==> src/rtl/operand_fetch.sv <==
// Register-read stage: 32xDATA_W GPR file with same-cycle writeback bypass, feeding a
// one-entry output slot plus one skid slot whose held operands track later writebacks.
module operand_fetch #(
    parameter int DATA_W = 32,
    parameter int NREGS  = 32,
    parameter int ADDR_W = 5
) (
    input  logic              clk,
    input  logic              reset,
    input  logic              flush,
    input  logic              in_valid,
    output logic              in_ready,
    input  logic [31:0]       in_instr,
    input  logic              wb_en,
    input  logic [ADDR_W-1:0] wb_addr,
    input  logic [DATA_W-1:0] wb_data,
    output logic              out_valid,
    input  logic              out_ready,
    output logic [31:0]       out_instr,
    output logic [DATA_W-1:0] out_regA,
    output logic [DATA_W-1:0] out_regB
);

    typedef struct packed {
        logic [31:0]       instr;
        logic [DATA_W-1:0] rega;
        logic [DATA_W-1:0] regb;
    } ent_t;

    logic [DATA_W-1:0] gpr [NREGS];
    ent_t              out_q, skid_q, new_e, out_sn, skid_sn;
    logic              skid_valid;
    logic              accept;
    logic [ADDR_W-1:0] rs, rt;

    function automatic logic hit(input logic [ADDR_W-1:0] r, input logic we,
                                 input logic [ADDR_W-1:0] wa);
        return we && (wa == r) && (r != '0);
    endfunction

    // Overlay this cycle's writeback onto an entry; serves as both bypass and snoop.
    function automatic ent_t snoop(input ent_t e, input logic we,
                                   input logic [ADDR_W-1:0] wa, input logic [DATA_W-1:0] wd);
        ent_t s;
        s = e;
        if (hit(e.instr[21 +: ADDR_W], we, wa)) s.rega = wd;
        if (hit(e.instr[16 +: ADDR_W], we, wa)) s.regb = wd;
        return s;
    endfunction

    assign rs       = in_instr[21 +: ADDR_W];
    assign rt       = in_instr[16 +: ADDR_W];
    assign in_ready = !skid_valid;
    assign accept   = in_valid && in_ready;

    always_comb begin
        new_e.instr = in_instr;
        new_e.rega  = (rs == '0) ? '0 : gpr[rs];
        new_e.regb  = (rt == '0) ? '0 : gpr[rt];
        new_e       = snoop(new_e, wb_en, wb_addr, wb_data);
        out_sn      = snoop(out_q, wb_en, wb_addr, wb_data);
        skid_sn     = snoop(skid_q, wb_en, wb_addr, wb_data);
    end

    always_ff @(posedge clk or posedge reset) begin
        if (reset) begin
            for (int i = 0; i < NREGS; i++) gpr[i] <= '0;
        end else if (wb_en && wb_addr != '0) begin
            gpr[wb_addr] <= wb_data;
        end
    end

    // Held slots always take their snooped value; the priority chain overrides the loads.
    always_ff @(posedge clk or posedge reset) begin
        if (reset) begin
            out_valid  <= 1'b0;
            skid_valid <= 1'b0;
            out_q      <= '0;
            skid_q     <= '0;
        end else begin
            out_q  <= out_sn;
            skid_q <= skid_sn;
            if (flush) begin
                out_valid  <= 1'b0;
                skid_valid <= 1'b0;
            end else if (!out_valid || out_ready) begin
                if (skid_valid) begin
                    out_q      <= skid_sn;
                    skid_valid <= 1'b0;
                end else if (accept) begin
                    out_q     <= new_e;
                    out_valid <= 1'b1;
                end else begin
                    out_valid <= 1'b0;
                end
            end else if (accept) begin
                skid_q     <= new_e;
                skid_valid <= 1'b1;
            end
        end
    end

    assign out_instr = out_q.instr;
    assign out_regA  = out_q.rega;
    assign out_regB  = out_q.regb;

endmodule
==> config.mk <==
export PLATFORM = ihp-sg13g2
export DESIGN_NAME = operand_fetch
export DESIGN_NICKNAME = d
export VERILOG_FILES = /design/src/rtl/operand_fetch.sv
export SDC_FILE = /design/constraint.sdc
export NUM_CORES = 2
export LEC_CHECK = 0
export BUFFER_PORTS_ARGS = -buffer_cell sg13g2_buf_2
export CORE_MARGIN = 20
export CORE_UTILIZATION = 35
export DETAILED_ROUTE_END_ITERATION = 12
export PLACE_DENSITY = 0.55
export SYNTH_ARGS = -nofsm -noshare
export SYNTH_HDL_FRONTEND = slang
export SYNTH_SLANG_ARGS = --single-unit
==> constraint.sdc <==
create_clock -name clk -period 25.6 [get_ports clk]
set_input_delay 1.28 -clock clk [delete_from_list [all_inputs] [get_ports clk]]
set_output_delay 1.28 -clock clk [all_outputs]
set_load 0.03 [all_outputs]
==> flow_summary.yaml <==
run_status:
  status: "finished with violations"
  violations: "fanout limit"
cells_and_area:
  final_common_cell: "mux2_1"
  drive_gt1_share_pct: 6.91
  area_growth_pct: 8.72
  final_util_pct: 38.4
  fillers: 19900
  fin_nets: 5985
  layout_common_cells: "mux2_1, dfrbpq_1, buf_1"
clocking:
  clkTransAtPathRegs_ns: 0.03
  cts_tree: "built"
  cts.sink_count: 1186
  ctsResizeCount: 0
  htreeDepth: 5
  clock_latency_ns: 0.45
  cts-root-buf: "buf_16"
  cts_buffers: 198
  cts_setup_buffers: 0
  cts_hold_buf: 0
  clk_path_buf_depth: 4
route:
  routed_wl_um: 345000
  firstDrtPassIters: 5
  drc: 0
  wire_per_inst_um: 58.3
  drt_iter0_drc: 3557
  postRouteAntennaNets: 0
  vias_per_cell: 8.13
  vias: 48100
synth:
  yosysUniqueCellTypes: 39
  muxShareOfSynthArea_pct: 30.6
  yosysWarnings: 1
  synth-compound-area-share_pct: 7.83
  synth_area_leaders: "dfrbpq_1, mux2_1, mux4_1"
  synth_nets: 5331
  synthSimpleGateAreaFrac_pct: 6.15
  synth_xor_area_share_pct: 0.292
  synth_seq_cells: 1186
  syn_area_mm2: 0.119
  ys.flop_type: "dfrbpq_1"
  synth_cells: 5256
  seq_area_frac_synth_pct: 48.7
  synth_top_cell_area_share_pct: 48.7
  synth_top_area_cell: "dfrbpq_1"
  synth_comb_area_leader: "multiplexers"
  synth.avg_cell_area_um2: 22.7
global_routing:
  grt_use_total_pct: 11.1
  grt_max_degree: 17
  grt_pass1_wl_um: 472000
  antenna_found_initial: 1
  grt-ovfl-total: 0
  grt_pass1_vias: 49000
floorplanning:
  coreArea_mm2: 0.337
  rows: 153
  dieArea_mm2: 0.389
  n_tap_cell: 0
  start_util_pct: 35.4
  dieHeight_um: 624
  io_pins: 173
  die_w_um: 624
timing:
  setup_viol: 0
  clock_skew_ns: 0.0190
  hold_viol_final: 0
  rsz0062_at_grt: "false"
  fin_crit_sh_pct: 17.1
  max_freq_mhz: 228
  drv_fanout: 1
  setup_tns_ns: 0
  period_minus_slack_ns: 4.38
  drv_slew: 0
  fin_hold_ws_ns: 0.300
  worst_slew_pin_slew_ns: 2.00
  slew_headroom_pct: 20.4
placement:
  port-buffer-count: 172
  hpwl_um: 260000
  gp_congestion: 0.517
min_path:
  hp-start: "gpr[750]$_DFFE_PP0P_"
  hold_depth: 2
  hold_path_class: "reg -> reg"
  hold_end: "gpr[750]$_DFFE_PP0P_"
power:
  power_mw: 5.86
  p_int_mw: 4.65
  power_density_mw_per_mm2: 45.2
  p_comb_share_pct: 14.0
  seqPwrFrac_pct: 54.9
  p_leak_nw: 13900
  ir_worst_vdd_mv: 0.902
  swShare_pct: 20.4
  p_switching_mw: 1.20
  p_clk_share_pct: 31.1
setup_path:
  critPathMaxFanout: 8
  crit_path_start_kind: "input port"
  ff2ff_path_depth: 8
  r2r-start: "out_instr[23]$_DFFE_PP0P_"
  rrSetupSlack_ns: 23.41
  rr_endpoint: "out_regA[6]$_DFF_PP0_"
  crit_path_end_kind: "flop"
  cp.required_ns: 25.90
  crit_type: "in -> reg"
  critPathArrivalTime_ns: 4.68
flow_run:
  cap_violations: 0
## through the flow
step | instances | setup WS (ns) | cell area (um2)
after CTS | 5921 | 21.29 | 130000
after detailed placement | 5710 | 20.72 | 120000
after global placement | 5710 | 20.74 | 120000
after floorplan | 5256 | 4.27 | 119000
final | 5922 | 21.22 | 130000
after global routing | 5921 | 21.19 | 130000
## per-layer routing
metal | track usage (%) | wire length [um] | vias to the layer above | part of all wire (%)
Metal2 | 24.4 | 159000 | 24400 | 46
Metal4 | 0.446 | 14500 | 58 | 4.2
Metal1 | - | - | 22100 | -
Metal3 | 19.8 | 171000 | 1564 | 50
Metal5 | 0.0449 | 925 | - | 0.27
## power by group through the flow
| stage | Clock [mW] | Combinational, mW | Sequential [mW] |
|---|---|---|---|
| global route | 1.87 | 0.875 | 3.25 |
| floorplan | 0 | 0.584 | 3.40 |
| detailed placement | 0 | 0.805 | 3.23 |
| CTS | 1.80 | 0.810 | 3.21 |
| finish | 1.82 | 0.819 | 3.22 |
| global placement | 0 | 0.800 | 3.22 |
## cell families after synthesis
| logic type | count (synthesis) |
|---|---|
| mux | 1637 |
| buf+inv | 690 |
| xor+xnor | 24 |
| compound gates | 893 |
| flops | 1186 |
| simple gates | 826 |
## worst max-delay path by stage
stage	startpoint	endpoint	slack (ns)
3_3_place_gp	in_instr[16]	skid_q[30]$_DFF_PP0_	20.74
2_1_floorplan	reset	gpr[0]$_DFFE_PP0P_	4.27
6_report	in_instr[25]	out_regA[15]$_DFF_PP0_	21.22
5_1_grt	in_instr[16]	skid_q[2]$_DFF_PP0_	21.19
3_5_place_dp	in_instr[16]	skid_q[30]$_DFF_PP0_	20.72
4_1_cts	in_instr[16]	skid_q[30]$_DFF_PP0_	21.29
## area by class of cell
type                            count  area, um2  share of cell area (%)
Clock inverter                      1       5.44                 0.00420
Multi-Input combinational cell   3380      53500                    41.2
Antenna cell                        1       5.44                 0.00420
Inverter                           46        259                   0.200
Sequential cell                  1186      58100                    44.8
Clock buffer                      210       9530                    7.35
Timing Repair Buffer             1098       8280                    6.39
## synthesized netlist by cell type (3+ instances only)
cell and count:
a21o_1 9, a21oi_1 124, a221oi_1 138, a22oi_1 249
and2_1 36, and3_1 9, and3_2 5, and4_1 4
buf_1 212, buf_2 225, buf_4 115, buf_8 92
dfrbpq_1 1186, inv_1 43, mux2_1 1299, mux4_1 338
nand2_1 107, nand2b_1 238, nand3_1 47, nand3b_1 7
nand4_1 10, nor2_1 167, nor2_2 9, nor2b_1 48
nor3_1 59, nor3_2 3, nor4_1 36, o21ai_1 371
or2_1 18, or3_1 5, or4_1 13, xnor2_1 16
xor2_1 8
## worst max-delay path: stages
cell      delay [ns]
buf_2           0.18
buf_1           0.35
buf_1           0.32
xnor2_1         0.15
nand4_1         0.24
o21ai_1         0.93
buf_1           0.58
nor4_1          0.27
a21oi_1         0.23
a221oi_1        0.12
## registers in the layout, indices dropped and copies added (netlist names)
signal / flops
out_valid: 1
out_instr: 32
out_regA: 32
skid_valid: 1
gpr: 992
skid_q: 96
out_regB: 32
Note: power is estimated with default switching activity, not from simulation.
